File: src/rtl/ramio_pkg.sv
// ---------------------------------------------------------------------------
// ramio_pkg
// Shared definitions for the RAMIO arbiter slice: the write-type and
// read-type encodings used on the RAMIO request path, and the arbiter FSM
// state type.
// ---------------------------------------------------------------------------
package ramio_pkg;

    // Write size encoding (write_type[1:0])
    localparam logic [1:0] WRITE_NONE = 2'b00;
    localparam logic [1:0] WRITE_BYTE = 2'b01;
    localparam logic [1:0] WRITE_HALF = 2'b10;
    localparam logic [1:0] WRITE_WORD = 2'b11;

    // Read encoding (read_type[2:0]): bit 2 is the signed flag and
    // [1:0] is the size.
    localparam int         READ_SIGNED_BIT = 2;
    localparam logic [2:0] READ_NONE       = 3'b000;
    localparam logic [2:0] READ_BYTE       = 3'b001;
    localparam logic [2:0] READ_HALF       = 3'b010;
    localparam logic [2:0] READ_WORD       = 3'b011;
    localparam logic [2:0] READ_SIGNED     = 3'b100;

    typedef enum logic [1:0] {
        IDLE,
        ISSUE,
        ACTIVE
    } arb_state_t;

endpackage

File: src/rtl/ramio_arbiter_if.sv
// ---------------------------------------------------------------------------
// ramio_arbiter_if
// One RAMIO-style request/response bundle. The same bundle is used between
// each bus master and the arbiter, and between the arbiter and RAMIO.
//   enable          request, held high for the whole transaction
//   write_type      2-bit write size (see ramio_pkg)
//   read_type       3-bit read size + signed flag (see ramio_pkg)
//   address         32-bit byte address
//   data_in         32-bit write data
//   data_out        32-bit read data
//   data_out_ready  read data valid
//   busy            RAMIO (or arbiter) busy
// Modports:
//   master  drives the request fields, receives the response
//   slave   receives the request fields, drives the response
// ---------------------------------------------------------------------------
interface ramio_arbiter_if;
    import ramio_pkg::*;

    logic        enable;
    logic [1:0]  write_type;
    logic [2:0]  read_type;
    logic [31:0] address;
    logic [31:0] data_in;
    logic [31:0] data_out;
    logic        data_out_ready;
    logic        busy;

    modport master (
        output enable, write_type, read_type, address, data_in,
        input  data_out, data_out_ready, busy
    );

    modport slave (
        input  enable, write_type, read_type, address, data_in,
        output data_out, data_out_ready, busy
    );

endinterface

File: src/rtl/ramio_rr_pick.sv
// ---------------------------------------------------------------------------
// ramio_rr_pick
// Combinational winner select for two requesters.
//   req[1:0]    request from master 1 / master 0
//   last_grant  master granted most recently
//   grant       index of the winning master (meaningful when valid = 1)
//   valid       at least one master is requesting
// FIXED_PRIORITY = 1 makes master 0 win every tie; 0 gives the tie to the
// master that was not granted last.
// ---------------------------------------------------------------------------
module ramio_rr_pick #(
    parameter int FIXED_PRIORITY = 0
) (
    input  logic [1:0] req,
    input  logic       last_grant,
    output logic       grant,
    output logic       valid
);

    always_comb begin
        valid = |req;
        grant = 1'b0;
        if (FIXED_PRIORITY != 0) begin
            grant = ~req[0];
        end else if (req == 2'b11) begin
            grant = ~last_grant;
        end else begin
            grant = req[1];
        end
    end

endmodule

File: src/rtl/ramio_arbiter.sv
// ---------------------------------------------------------------------------
// ramio_arbiter
// Two-master arbiter for the single RAMIO port. Master 0 is the flash boot
// loader, master 1 is the CPU core. One master owns the RAMIO request path
// per transaction; its request fields are captured into registers at grant
// time and held until it drops enable. Busy and data-ready go back only to
// the owner; the other master is held off with busy.
//   clk, rst_n  clock, asynchronous active-low reset
//   m0, m1      master-side bundles (arbiter is the slave)
//   s           RAMIO-side bundle (arbiter is the master)
// Parameter FIXED_PRIORITY: 0 round-robin, 1 master 0 wins every tie.
// ---------------------------------------------------------------------------
module ramio_arbiter
    import ramio_pkg::*;
#(
    parameter int FIXED_PRIORITY = 0
) (
    input  logic            clk,
    input  logic            rst_n,
    ramio_arbiter_if.slave  m0,
    ramio_arbiter_if.slave  m1,
    ramio_arbiter_if.master s
);

    arb_state_t  state;
    arb_state_t  next_state;

    logic        owner;
    logic        last_grant;
    logic        pick_grant;
    logic        pick_valid;
    logic        grant_now;
    logic        release_now;
    logic        owner_enable;

    logic        s_enable_q;
    logic [1:0]  s_write_type_q;
    logic [2:0]  s_read_type_q;
    logic [31:0] s_address_q;
    logic [31:0] s_data_in_q;

    ramio_rr_pick #(
        .FIXED_PRIORITY(FIXED_PRIORITY)
    ) u_pick (
        .req        ({m1.enable, m0.enable}),
        .last_grant (last_grant),
        .grant      (pick_grant),
        .valid      (pick_valid)
    );

    always_ff @(posedge clk or negedge rst_n) begin
        if (!rst_n) begin
            state <= IDLE;
        end else begin
            state <= next_state;
        end
    end

    // ISSUE forces busy on both masters for one cycle because RAMIO has not
    // yet had a chance to raise its own busy; without it the owner could see
    // busy=0 and take the transaction as already finished.
    always_comb begin
        next_state        = state;
        grant_now         = 1'b0;
        release_now       = 1'b0;
        owner_enable      = owner ? m1.enable : m0.enable;
        m0.busy           = 1'b1;
        m1.busy           = 1'b1;
        m0.data_out_ready = 1'b0;
        m1.data_out_ready = 1'b0;

        case (state)
            IDLE: begin
                m0.busy = s.busy;
                m1.busy = s.busy;
                if (!s.busy && pick_valid) begin
                    grant_now  = 1'b1;
                    next_state = ISSUE;
                end
            end
            ISSUE: begin
                next_state = ACTIVE;
            end
            ACTIVE: begin
                if (owner) begin
                    m1.busy           = s.busy;
                    m1.data_out_ready = s.data_out_ready;
                end else begin
                    m0.busy           = s.busy;
                    m0.data_out_ready = s.data_out_ready;
                end
                if (!owner_enable) begin
                    release_now = 1'b1;
                    next_state  = IDLE;
                end
            end
            default: begin
                next_state = IDLE;
            end
        endcase
    end

    // Request fields are captured only at grant, so later changes on the
    // owner's inputs have no effect until the next transaction. Address and
    // data are left as-is on release; only enable and the type fields clear.
    always_ff @(posedge clk or negedge rst_n) begin
        if (!rst_n) begin
            owner          <= 1'b0;
            last_grant     <= 1'b1;
            s_enable_q     <= 1'b0;
            s_write_type_q <= WRITE_NONE;
            s_read_type_q  <= READ_NONE;
            s_address_q    <= '0;
            s_data_in_q    <= '0;
        end else if (grant_now) begin
            owner          <= pick_grant;
            last_grant     <= pick_grant;
            s_enable_q     <= 1'b1;
            s_write_type_q <= pick_grant ? m1.write_type : m0.write_type;
            s_read_type_q  <= pick_grant ? m1.read_type  : m0.read_type;
            s_address_q    <= pick_grant ? m1.address    : m0.address;
            s_data_in_q    <= pick_grant ? m1.data_in    : m0.data_in;
        end else if (release_now) begin
            s_enable_q     <= 1'b0;
            s_write_type_q <= WRITE_NONE;
            s_read_type_q  <= READ_NONE;
        end
    end

    assign s.enable     = s_enable_q;
    assign s.write_type = s_write_type_q;
    assign s.read_type  = s_read_type_q;
    assign s.address    = s_address_q;
    assign s.data_in    = s_data_in_q;

    assign m0.data_out  = s.data_out;
    assign m1.data_out  = s.data_out;

endmodule

File: src/flat_wrapper.sv
// flat-port wrapper written by rule: the top's interface ports become plain ports
module ramio_arbiter_flat import ramio_pkg::*;
#(
    parameter int FIXED_PRIORITY = 0
)
  (clk, rst_n, m0_enable, m0_write_type, m0_read_type, m0_address, m0_data_in, m0_data_out, m0_data_out_ready, m0_busy, m1_enable, m1_write_type, m1_read_type, m1_address, m1_data_in, m1_data_out, m1_data_out_ready, m1_busy, s_enable, s_write_type, s_read_type, s_address, s_data_in, s_data_out, s_data_out_ready, s_busy);
  ramio_arbiter_if m0_i ();
  ramio_arbiter_if m1_i ();
  ramio_arbiter_if s_i ();
  input  logic clk;
  input  logic rst_n;
  input wire logic [$bits(m0_i.enable)-1:0] m0_enable;
  input wire logic [$bits(m0_i.write_type)-1:0] m0_write_type;
  input wire logic [$bits(m0_i.read_type)-1:0] m0_read_type;
  input wire logic [$bits(m0_i.address)-1:0] m0_address;
  input wire logic [$bits(m0_i.data_in)-1:0] m0_data_in;
  output wire logic [$bits(m0_i.data_out)-1:0] m0_data_out;
  output wire logic [$bits(m0_i.data_out_ready)-1:0] m0_data_out_ready;
  output wire logic [$bits(m0_i.busy)-1:0] m0_busy;
  input wire logic [$bits(m1_i.enable)-1:0] m1_enable;
  input wire logic [$bits(m1_i.write_type)-1:0] m1_write_type;
  input wire logic [$bits(m1_i.read_type)-1:0] m1_read_type;
  input wire logic [$bits(m1_i.address)-1:0] m1_address;
  input wire logic [$bits(m1_i.data_in)-1:0] m1_data_in;
  output wire logic [$bits(m1_i.data_out)-1:0] m1_data_out;
  output wire logic [$bits(m1_i.data_out_ready)-1:0] m1_data_out_ready;
  output wire logic [$bits(m1_i.busy)-1:0] m1_busy;
  output wire logic [$bits(s_i.enable)-1:0] s_enable;
  output wire logic [$bits(s_i.write_type)-1:0] s_write_type;
  output wire logic [$bits(s_i.read_type)-1:0] s_read_type;
  output wire logic [$bits(s_i.address)-1:0] s_address;
  output wire logic [$bits(s_i.data_in)-1:0] s_data_in;
  input wire logic [$bits(s_i.data_out)-1:0] s_data_out;
  input wire logic [$bits(s_i.data_out_ready)-1:0] s_data_out_ready;
  input wire logic [$bits(s_i.busy)-1:0] s_busy;
  assign m0_i.enable = m0_enable;
  assign m0_i.write_type = m0_write_type;
  assign m0_i.read_type = m0_read_type;
  assign m0_i.address = m0_address;
  assign m0_i.data_in = m0_data_in;
  assign m0_data_out = m0_i.data_out;
  assign m0_data_out_ready = m0_i.data_out_ready;
  assign m0_busy = m0_i.busy;
  assign m1_i.enable = m1_enable;
  assign m1_i.write_type = m1_write_type;
  assign m1_i.read_type = m1_read_type;
  assign m1_i.address = m1_address;
  assign m1_i.data_in = m1_data_in;
  assign m1_data_out = m1_i.data_out;
  assign m1_data_out_ready = m1_i.data_out_ready;
  assign m1_busy = m1_i.busy;
  assign s_enable = s_i.enable;
  assign s_write_type = s_i.write_type;
  assign s_read_type = s_i.read_type;
  assign s_address = s_i.address;
  assign s_data_in = s_i.data_in;
  assign s_i.data_out = s_data_out;
  assign s_i.data_out_ready = s_data_out_ready;
  assign s_i.busy = s_busy;
  ramio_arbiter #(.FIXED_PRIORITY(FIXED_PRIORITY)) u_core (.clk(clk), .rst_n(rst_n), .m0(m0_i), .m1(m1_i), .s(s_i));
endmodule
File: config.mk
export PLATFORM = ihp-sg13g2
export DESIGN_NAME = ramio_arbiter_flat
export DESIGN_NICKNAME = d
export VERILOG_FILES = /design/src/rtl/ramio_pkg.sv /design/src/rtl/ramio_arbiter_if.sv /design/src/rtl/ramio_rr_pick.sv /design/src/rtl/ramio_arbiter.sv /design/src/flat_wrapper.sv
export SDC_FILE = /design/constraint.sdc
export NUM_CORES = 1
export LEC_CHECK = 0
export BUFFER_PORTS_ARGS = -buffer_cell sg13g2_buf_1
export CORE_MARGIN = 25
export CORE_UTILIZATION = 44
export CTS_BUF_LIST = sg13g2_buf_4 sg13g2_buf_8
export DETAILED_ROUTE_END_ITERATION = 10
export PLACE_DENSITY = 0.85
export RECOVER_POWER = 25
export SLEW_MARGIN = 20
export SYNTH_ARGS = -nofsm -noshare
export SYNTH_HDL_FRONTEND = slang
export SYNTH_HIERARCHICAL = 1
export SYNTH_SLANG_ARGS = --single-unit
export TNS_END_PERCENT = 100
File: constraint.sdc
create_clock -name clk -period 1.3 [get_ports clk]
set_input_delay 0.13 -clock clk [delete_from_list [all_inputs] [get_ports clk]]
set_output_delay 0.13 -clock clk [all_outputs]
set_load 0.02 [all_outputs]
## After elaboration in Yosys (flattened, before gate mapping)

Cells that the tools add are included.

- Logic and storage cells: 47
- Memories kept: 0
- ROM bits: 0
- Bits in latches: 0
- Flip-flop bits (word level): 74
- RAM bits: 0

- Equality and inequality tests: 5
- Bitwise logic cells: 1
- Reduce and logical (&&, ||, !) cells: 6
- $lt $le $gt $ge: 0
- $add $sub $neg: 0
- Muxes and demuxes: 27
- Multiply operators: 0
- Div/mod/pow operators: 0
- Shifts and indexed selects: 0

Operators with widths:

| kind | count |
|---|---|
| 32-bit 2-to-1 mux | 2 |
| 1-bit 2-to-1 mux | 14 |
| 2-bit 2-to-1 mux | 5 |
| 3-bit 2-to-1 mux | 3 |
| 2-bit case mux with 3 select lines | 1 |
| 2-bit == test (second input constant) | 2 |
| 1-bit case mux with 2 select lines | 2 |
| 2-bit by 1-bit == test with 1-bit output (second input constant) | 1 |
| 2-bit logical NOT | 1 |
| 2-bit by 1-bit != test with 1-bit output (second input constant) | 1 |
| 2-bit != test (second input constant) | 1 |
| 2-bit AND reduction | 1 |
| 2-bit nonzero test | 1 |
| 2-bit OR reduction | 1 |
| 1-bit logical AND | 1 |
| 1-bit logical NOT | 1 |
| 1-bit inverter | 1 |

## Longest topological paths before layout

Gate-level depths: netlist of run 1.

- Depth in word-level cells: 5
- Gate-level depth with buffers: 7

## By module

The synthesis of run 1 kept the hierarchy.

By module, submodules not included:

| module | cells an instance | times used | area an instance (µm²) | seq. area each (µm²) |
|---|---|---|---|---|
| ramio_arbiter | 323 | 1 | 7,130.6 | 3,625.2 |
| ramio_rr_pick | 3 | 1 | 23.6 | 0.0 |

## Worst setup path before layout of run 1

No wires, ideal clock.

- Path kind: reg2reg
- From: register u_core.last_grant
- To: register u_core.s_address_q[10] (netlist: u_core/s.address[10])
- Setup time: 0.123 ns
- Required time: 1.177 ns
- Setup slack: 0.356 ns
- Stages on the path, launching flop included: 7
- Arrival time: 0.821 ns
- Period minus slack after synthesis: 0.944 ns
- Path through: dfrbpq_1 -> inv_1 -> a21oi_1 -> buf_2 -> buf_2 -> mux2_1 -> mux2_2

- Longest elaborated chain between the ends: 3

Ends and longest elaborated chain:

| element | RTL line | source |
|---|---|---|
| start: declaration | ramio_arbiter.sv:29 | `logic last_grant;` |
| start signal: assignment | ramio_arbiter.sv:117 | `last_grant <= pick_grant;` |
| 1-bit inverter | ramio_rr_pick.sv:26 | `grant = ~last_grant;` |
| 1-bit 2-to-1 mux | ramio_rr_pick.sv:25 | `end else if (req == 2'b11) begin` |
| named net u_core.pick_grant | ramio_arbiter.sv:30 | `logic pick_grant;` |
| 32-bit 2-to-1 mux | ramio_arbiter.sv:121 | `s_address_q <= pick_grant ? m1.address : m0.address;` |
| end signal: assignment | ramio_arbiter.sv:121 |  |
| end: declaration | ramio_arbiter.sv:39 | `logic [31:0] s_address_q;` |

The timed path passes the listed nets, and every way through them passes these cells.
A chain may end at the register's enable or synchronous reset.

## Final worst setup path of run 1

- From: register u_core.last_grant
- To: register u_core.s_address_q[7] (netlist: u_core/s.address[7])

Same word-level chain as after synthesis.

==> impl_metrics.prom, run 1 <==
# TYPE chip_impl_metric gauge
chip_impl_metric{name="global_route.overflow_total",unit=""} 0
chip_impl_info{name="hold_path_class",value="in2reg"} 1
chip_impl_metric{name="irDropWorstVdd",unit="uV"} 16600
chip_impl_metric{name="floorplan.die_area",unit="um^2"} 31510
chip_impl_metric{name="final.setup_skew",unit="ns"} 0.003656
chip_impl_metric{name="core_area",unit="um^2"} 15810
chip_impl_metric{name="setup_tns",unit="ns"} 0
chip_impl_metric{name="yosysSeqAreaShare",unit=""} 0.5067
chip_impl_metric{name="drv_fanout",unit=""} 1
chip_impl_metric{name="clk_latency",unit="ns"} 0.32
chip_impl_info{name="tritoncts",value="built"} 1
chip_impl_metric{name="power.internal",unit="mW"} 6.994
chip_impl_metric{name="p_comb_frac",unit=""} 0.320
chip_impl_metric{name="final-max-slew-violation-count",unit=""} 0
chip_impl_metric{name="final-seq-area",unit="um^2"} 3625
chip_impl_metric{name="drcViolationCount",unit=""} 0
chip_impl_metric{name="htreeDepth",unit=""} 4
chip_impl_metric{name="clk_pin_slew_worst_paths",unit="ns"} 0.03
chip_impl_metric{name="die_width",unit="um"} 177.5
chip_impl_info{name="grt_setup_unrepaired",value="false"} 1
chip_impl_metric{name="netlist-cell-type-count",unit=""} 20
chip_impl_metric{name="grt_first_pass_wirelength",unit="um"} 25420
chip_impl_metric{name="grt_max_degree",unit=""} 17
chip_impl_metric{name="postCtsSetupRepairBufs",unit=""} 0
chip_impl_info{name="status",value="finished with violations"} 1
chip_impl_metric{name="cp_data_required_time",unit="ns"} 1.51
chip_impl_metric{name="hold_violations",unit=""} 0
chip_impl_metric{name="clock_power_share",unit=""} 0.160
chip_impl_info{name="critical_path.slowest_cell",value="sg13g2_buf_1"} 1
chip_impl_metric{name="clock-sinks",unit=""} 74
chip_impl_metric{name="die_h",unit="um"} 177.5
chip_impl_metric{name="grt_antenna_before_repair",unit=""} 0
chip_impl_metric{name="power-per-cell-area",unit="nW/um^2"} 1087
chip_impl_metric{name="path_buf_inv",unit=""} 3
chip_impl_metric{name="initial_core_util",unit=""} 0.4526
chip_impl_metric{name="syn_area",unit="um^2"} 7154
chip_impl_metric{name="synth_fp_nets",unit=""} 502
chip_impl_metric{name="antenna_left",unit=""} 0
chip_impl_metric{name="timing.final.ws_setup",unit="ns"} 0.1320
chip_impl_metric{name="nNetsFinal",unit=""} 700
chip_impl_metric{name="drt_wl_total",unit="um"} 17940
chip_impl_metric{name="synth.avg_cell_area",unit="um^2"} 21.95
chip_impl_metric{name="cpPeakStageDelay",unit="ns"} 0.23
chip_impl_metric{name="route.metal4.wl",unit="um"} 486
chip_impl_info{name="cts_root_buffer",value="sg13g2_buf_4"} 1
chip_impl_metric{name="cts.repair.resized",unit=""} 0
chip_impl_metric{name="initialDrtViolationCount",unit=""} 126
chip_impl_info{name="critPathCaptureType",value="flip-flop"} 1
chip_impl_metric{name="num_tap_cells",unit=""} 0
chip_impl_metric{name="pwr-share-seq",unit=""} 0.519
chip_impl_metric{name="row_count",unit=""} 33
chip_impl_metric{name="multi_input_area",unit="um^2"} 2774
chip_impl_info{name="crit_path_start_kind",value="flip-flop"} 1
chip_impl_metric{name="crit_fanout",unit=""} 8
chip_impl_metric{name="synth_to_layout_area_growth",unit="%"} 23.05
chip_impl_metric{name="slew_headroom",unit=""} 0.9060
chip_impl_metric{name="preCtsSetupSlack",unit="ns"} 0.1112
chip_impl_metric{name="final_core_util",unit=""} 0.5569
chip_impl_metric{name="num_vias",unit=""} 2930
chip_impl_metric{name="design_power_total",unit="mW"} 9.568
chip_impl_metric{name="static-leakage-power",unit="nW"} 502.7
chip_impl_metric{name="power.switching_fraction",unit=""} 0.2690
chip_impl_metric{name="filler_cell_count",unit=""} 821
chip_impl_metric{name="net-switching-power",unit="mW"} 2.574
chip_impl_metric{name="cts_buffer_depth",unit=""} 2
chip_impl_metric{name="detailedRoute.firstPassIterationCount",unit=""} 4
chip_impl_metric{name="ctsHoldBuffers",unit=""} 0
chip_impl_metric{name="maxClockFrequency",unit="MHz"} 856.2
chip_impl_metric{name="critPathArrivalTime",unit="ns"} 1.37
chip_impl_info{name="violated_checks",value="max-fanout violations"} 1
chip_impl_metric{name="cap_violations",unit=""} 0
chip_impl_info{name="crit_chain",value="inv_1 -> a21oi_1 -> buf_2 -> buf_1 -> mux2_1 -> mux2_2"} 1
chip_impl_metric{name="num_io_pins",unit=""} 314
chip_impl_info{name="critPathKind",value="reg2reg"} 1
chip_impl_metric{name="grt_pass1_vias",unit=""} 3348
chip_impl_metric{name="final.period_utilization",unit=""} 0.8985
chip_impl_metric{name="netlist_instances",unit=""} 326
chip_impl_metric{name="number_of_storage_elements_in_the_synthesis_netlist",unit=""} 74
chip_impl_metric{name="detail_routed_via_count_per_cell",unit=""} 5.549
chip_impl_metric{name="worstMarginPinSlew",unit="ns"} 0.2356
chip_impl_metric{name="route.detailed.wl_per_inst",unit="um"} 33.98
chip_impl_metric{name="yosysWarnings",unit=""} 5
chip_impl_metric{name="period_minus_slack",unit="ns"} 1.168
chip_impl_metric{name="setup_viol",unit=""} 0
chip_impl_metric{name="drive_gt1_frac",unit=""} 0.1061
chip_impl_metric{name="io_buffer_count",unit=""} 217
chip_impl_info{name="critical-path-top-delay-family",value="buffers and inverters"} 1
chip_impl_metric{name="amount_of_wire_on_metal3_after_detailed_routing",unit="um"} 7932
chip_impl_metric{name="finalWeightedCongestion",unit=""} 0.6002
chip_impl_metric{name="metal2_layer_wirelength_in_the_final_routing",unit="um"} 9525
chip_impl_metric{name="dpl.hpwl",unit="um"} 15580
chip_impl_metric{name="n_antenna_cell",unit=""} 0
chip_impl_metric{name="cts_inserted_buffers",unit=""} 17
chip_impl_metric{name="groute.usage.overall",unit=""} 0.07505
state kept, by name (all words and copies together) (netlist names):
| signal | count |
|---|---|
| u_core/s.write_type | 2 |
| u_core/s.read_type | 3 |
| u_core/state | 2 |
| u_core/s.enable | 1 |
| u_core/owner | 1 |
| u_core/s.data_in | 32 |
| u_core/last_grant | 1 |
| u_core/s.address | 32 |
worst register-to-register path: cells and delay by family, from the launching register on:
kind | cells | stage delay (ns)
AO/OA/AOI/OAI | 1 | 0.10
flip-flops | 1 | 0.18
multiplexers | 2 | 0.34
buffers and inverters | 3 | 0.42
cells by family after synthesis:
logic type,synth area share
DFF,0.5067
and+or+nand+nor,0.01851
muxes,0.3472
AOI/OAI and AO/OA,0.02206
buffers and inverters,0.1055
area by class of cell:
type,count,area share
clock buffer,17,0.04452
clock inverter,6,0.003710
inverter,6,0.005153
multi-input combinational,166,0.3151
sequential,74,0.4118
timing repair buffer,259,0.2197
metal layers:
| layer | vias to the layer above | share of wire | GRT usage |
|---|---|---|---|
| Metal5 | - | 0 | 0 |
| Metal4 | 0 | 0.027 | 0.006720 |
| Metal3 | 69 | 0.44 | 0.1185 |
| Metal2 | 1323 | 0.53 | 0.1827 |
| Metal1 | 1538 | - | - |
power by group through the flow:
stage,Clock (mW),Combinational [mW],Sequential [mW]
2_1_floorplan,0,1.56,5.54
3_3_place_gp,0,3.04,4.97
3_5_place_dp,0,3.11,5.00
4_1_cts,1.57,3.12,4.99
5_1_grt,1.66,3.29,5.08
6_report,1.53,3.07,4.97
layout by cell type, fill, tap and decap left out:
master and count:
sg13g2_o21ai_1 13, sg13g2_inv_1 11, sg13g2_dfrbpq_1 74, sg13g2_nand2b_1 1, sg13g2_mux2_2 19, sg13g2_nand3_1 5, sg13g2_nor3_1 2, sg13g2_a21oi_1 3
sg13g2_nand2_1 1, sg13g2_or2_1 1, sg13g2_buf_8 17, sg13g2_a21o_1 1, sg13g2_nor2b_1 1, sg13g2_nor2_2 1, sg13g2_nor2b_2 1, sg13g2_nand2_2 1
sg13g2_buf_2 13, sg13g2_inv_8 1, sg13g2_mux2_1 116, sg13g2_buf_4 3, sg13g2_buf_1 243
worst paths after layout:
kind                       slack [ns]              endpoint              start  cells past startpoint
max                              0.13   u_core/s.address[7]  u_core/last_grant                      6
min in group asynchronous        0.08  u_core/s.address[30]              rst_n                      1
max in group asynchronous        0.64  u_core/s.address[21]              rst_n                      4
min reg2reg                      0.29     u_core/last_grant  u_core/last_grant                      2
min                              0.07       u_core/s.enable             s_busy                      4
max reg2reg                      0.13   u_core/s.address[7]  u_core/last_grant                      6
metrics by stage:
| stage | std cells | cell area, um^2 | hold slack (ns) |
|---|---|---|---|
| after global routing | 528 | 8803 | 0.05996 |
| after detailed placement | 505 | 8412 | 0.2601 |
| after global placement | 504 | 8404 | 0.2601 |
| final | 528 | 8803 | 0.06521 |
| after CTS | 528 | 8836 | 0.05203 |
| after floorplan | 326 | 7154 | 0.2270 |
synthesized netlist by cell type, drive strengths merged:
master  count  area [um^2]
nand2b      1        9.072
o21ai      13        117.9
nor3        2        18.14
or2         1        9.072
dfrbpq     74         3625
a21o        1        12.70
nor2b       2        21.77
nand3       5        45.36
mux2      135         2484
nand2       2        18.14
inv         6        45.36
nor2        1        10.89
buf        80        709.4
a21oi       3        27.22
No activity file was read; power rests on OpenSTA's default activity.
==> run 2, diff against run 1 <==
--- a/config.mk
+++ b/config.mk
@@ -6,7 +6,6 @@
 export NUM_CORES = 1
 export LEC_CHECK = 0
 export BUFFER_PORTS_ARGS = -buffer_cell sg13g2_buf_1
-export CORE_MARGIN = 25
 export CORE_UTILIZATION = 44
 export CTS_BUF_LIST = sg13g2_buf_4 sg13g2_buf_8
 export DETAILED_ROUTE_END_ITERATION = 10
==> run 2 against run 1 <==
Sequential power about the same. Count of clock-buffer cells in the layout unchanged. Wire length down 13%. Critical path depth decreased by 2. Sequential share of layout area fell by 0.30 points. Global-route usage up 0.33 points. Largest cell class unchanged. Die area is 16% lower. Power about the same. Clock skew barely moved. Final area is 0.74% higher. Combinational power barely moved. Critical path type is now reg2out. The flow still finishes with violations (max-fanout violations). Sequential cell count unchanged.
==> impl_metrics.prom, run 2 (synthesis results as in run 1) <==
# TYPE chip_impl_metric gauge
chip_impl_info{name="status",value="finished with violations"} 1
chip_impl_info{name="violated_checks",value="max-fanout violations"} 1
chip_impl_info{name="tritoncts",value="built"} 1
chip_impl_metric{name="final-seq-area",unit="um^2"} 3625
chip_impl_metric{name="route.detailed.wl_per_inst",unit="um"} 29.46
chip_impl_metric{name="final.period_utilization",unit=""} 0.8603
chip_impl_metric{name="hold_violations",unit=""} 0
chip_impl_metric{name="num_io_pins",unit=""} 314
chip_impl_metric{name="grt_pass1_vias",unit=""} 3306
chip_impl_metric{name="ctsHoldBuffers",unit=""} 0
chip_impl_info{name="critical_path.most_common_cell",value="sg13g2_buf_1"} 1
chip_impl_metric{name="die_h",unit="um"} 162.5
chip_impl_metric{name="drcViolationCount",unit=""} 0
chip_impl_metric{name="clk_pin_slew_worst_paths",unit="ns"} 0.03
chip_impl_metric{name="detailedRoute.firstPassIterationCount",unit=""} 4
chip_impl_metric{name="die_width",unit="um"} 162.5
chip_impl_metric{name="initialDrtViolationCount",unit=""} 150
chip_impl_metric{name="clk_latency",unit="ns"} 0.33
chip_impl_metric{name="num_tap_cells",unit=""} 0
chip_impl_metric{name="worstRegToRegCells",unit=""} 7
chip_impl_info{name="hold_path.startpoint",value="s_busy"} 1
chip_impl_metric{name="multi_input_area",unit="um^2"} 2774
chip_impl_metric{name="maxClockFrequency",unit="MHz"} 894.1
chip_impl_metric{name="drt_wl_total",unit="um"} 15560
chip_impl_metric{name="groute.usage.overall",unit=""} 0.07838
chip_impl_info{name="crit_path_start_kind",value="flip-flop"} 1
chip_impl_metric{name="dpl.hpwl",unit="um"} 13250
chip_impl_metric{name="global_route.overflow_total",unit=""} 0
chip_impl_info{name="min_delay_worst_endpoint",value="u_core/s.enable"} 1
chip_impl_metric{name="irDropWorstVdd",unit="uV"} 12050
chip_impl_metric{name="design_power_total",unit="mW"} 9.562
chip_impl_metric{name="clock_power_share",unit=""} 0.160
chip_impl_metric{name="nNetsFinal",unit=""} 700
chip_impl_metric{name="period_minus_slack",unit="ns"} 1.118
chip_impl_metric{name="row_count",unit=""} 33
chip_impl_metric{name="detail_routed_via_count_per_cell",unit=""} 5.492
chip_impl_info{name="final_cell_mix",value="sg13g2_buf_1 (237), sg13g2_mux2_1 (116), sg13g2_dfrbpq_1 (74)"} 1
chip_impl_info{name="critPathKind",value="reg2out"} 1
chip_impl_metric{name="filler_cell_count",unit=""} 819
chip_impl_metric{name="grt_max_degree",unit=""} 17
chip_impl_metric{name="clock-sinks",unit=""} 74
chip_impl_metric{name="drv_fanout",unit=""} 1
chip_impl_metric{name="htreeDepth",unit=""} 4
chip_impl_metric{name="ff2ff_setup_slack",unit="ns"} 0.19
chip_impl_metric{name="cpPeakStageDelay",unit="ns"} 0.19
chip_impl_metric{name="grt_first_pass_wirelength",unit="um"} 22980
chip_impl_metric{name="grt_antenna_before_repair",unit=""} 0
chip_impl_info{name="critPathCaptureType",value="output port"} 1
chip_impl_metric{name="timing.hold.worst_path_depth",unit=""} 4
chip_impl_metric{name="cp_data_required_time",unit="ns"} 1.17
chip_impl_metric{name="cap_violations",unit=""} 0
chip_impl_metric{name="pwr-share-seq",unit=""} 0.519
chip_impl_metric{name="critPathArrivalTime",unit="ns"} 0.99
chip_impl_metric{name="static-leakage-power",unit="nW"} 503.6
chip_impl_metric{name="net-switching-power",unit="mW"} 2.526
chip_impl_metric{name="cts_inserted_buffers",unit=""} 17
chip_impl_metric{name="postCtsSetupRepairBufs",unit=""} 0
chip_impl_metric{name="preCtsSetupSlack",unit="ns"} 0.1590
chip_impl_metric{name="core_area",unit="um^2"} 15870
chip_impl_metric{name="cts.repair.resized",unit=""} 0
chip_impl_metric{name="dpl.cell_count",unit=""} 505
chip_impl_metric{name="final-max-slew-violation-count",unit=""} 0
chip_impl_metric{name="cts_buffer_depth",unit=""} 2
chip_impl_metric{name="slew_headroom",unit=""} 0.9159
chip_impl_metric{name="antenna_left",unit=""} 0
chip_impl_metric{name="worstMarginPinSlew",unit="ns"} 0.2110
chip_impl_metric{name="final_hold_slack",unit="ns"} 0.07468
chip_impl_metric{name="setup_viol",unit=""} 0
chip_impl_info{name="critical_path.slowest_cell",value="sg13g2_dfrbpq_1"} 1
chip_impl_metric{name="finalWeightedCongestion",unit=""} 0.6032
chip_impl_metric{name="power.switching_fraction",unit=""} 0.2642
chip_impl_metric{name="p_comb_frac",unit=""} 0.321
chip_impl_metric{name="synth_to_layout_area_growth",unit="%"} 23.97
chip_impl_info{name="cts_root_buffer",value="sg13g2_buf_4"} 1
chip_impl_metric{name="setup_tns",unit="ns"} 0
chip_impl_metric{name="post_route_non_filler_standard_cell_count",unit=""} 528
chip_impl_metric{name="io_buffer_count",unit=""} 217
chip_impl_info{name="hold_path_class",value="in2reg"} 1
chip_impl_metric{name="initial_core_util",unit=""} 0.4509
chip_impl_info{name="crit_chain",value="nor2_2 -> buf_1 -> o21ai_1 -> buf_1"} 1
chip_impl_metric{name="n_antenna_cell",unit=""} 0
chip_impl_metric{name="power.internal",unit="mW"} 7.036
chip_impl_metric{name="drive_gt1_frac",unit=""} 0.1174
chip_impl_info{name="grt_setup_unrepaired",value="false"} 1
chip_impl_info{name="critical_path.reg2reg.startpoint",value="u_core/last_grant"} 1
chip_impl_metric{name="num_vias",unit=""} 2900
chip_impl_metric{name="crit_fanout",unit=""} 8
chip_impl_info{name="mostFrequentLayoutCell",value="sg13g2_buf_1"} 1
chip_impl_info{name="r2r_end",value="u_core/s.address[24]"} 1
chip_impl_metric{name="final.setup_skew",unit="ns"} 0.003802
chip_impl_metric{name="timing.final.ws_setup",unit="ns"} 0.1816
chip_impl_metric{name="power-per-cell-area",unit="nW/um^2"} 1078
chip_impl_metric{name="floorplan.die_area",unit="um^2"} 26410
run 2: worst max path at each step:
stage                      start                   end  slack, ns
2_1_floorplan  u_core/last_grant  u_core/s.address[10]       0.36
3_3_place_gp           m1_enable  u_core/s.address[24]       0.18
3_5_place_dp           m0_enable   u_core/s.address[9]       0.16
4_1_cts          u_core/state[0]               m1_busy       0.17
5_1_grt          u_core/state[0]               m1_busy       0.09
6_report         u_core/state[0]               m1_busy       0.18
run 2: area by class of cell:
| class | instances | area share |
|---|---|---|
| multi-input combinational | 166 | 0.3128 |
| clock buffer | 17 | 0.04419 |
| sequential | 74 | 0.4088 |
| clock inverter | 6 | 0.003682 |
| inverter | 6 | 0.005115 |
| timing repair buffer | 259 | 0.2255 |
run 2: per-layer routing:
layer | up-vias | wire [um] | GRT usage
Metal4 | 0 | 146 | 0.0008673
Metal1 | 1530 | - | -
Metal2 | 1330 | 8352 | 0.1905
Metal5 | - | 0 | 0
Metal3 | 40 | 7058 | 0.1287
run 2: power by group through the flow:
stage          registers, mW  clock network [mW]  logic (mW)
2_1_floorplan           5.54                   0        1.56
3_3_place_gp            4.97                   0        3.04
3_5_place_dp            4.99                   0        3.11
4_1_cts                 4.98                1.57        3.11
5_1_grt                 5.06                1.66        3.29
6_report                4.96                1.53        3.07
run 2: per-stage QoR:
| step | utilization | instance area [um^2] |
|---|---|---|
| final | 0.5589 | 8869 |
| after global routing | 0.5589 | 8869 |
| after CTS | 0.5604 | 8892 |
| after detailed placement | 0.5337 | 8468 |
| after global placement | 0.5337 | 8468 |
| after floorplan | - | 7154 |
run 2: worst max-delay path, delay by kind of cell (launching register included):
family	cells	cell delay [ns]
compound gates	1	0.08
buf+inv	2	0.32
flops	1	0.19
simple gates	1	0.08
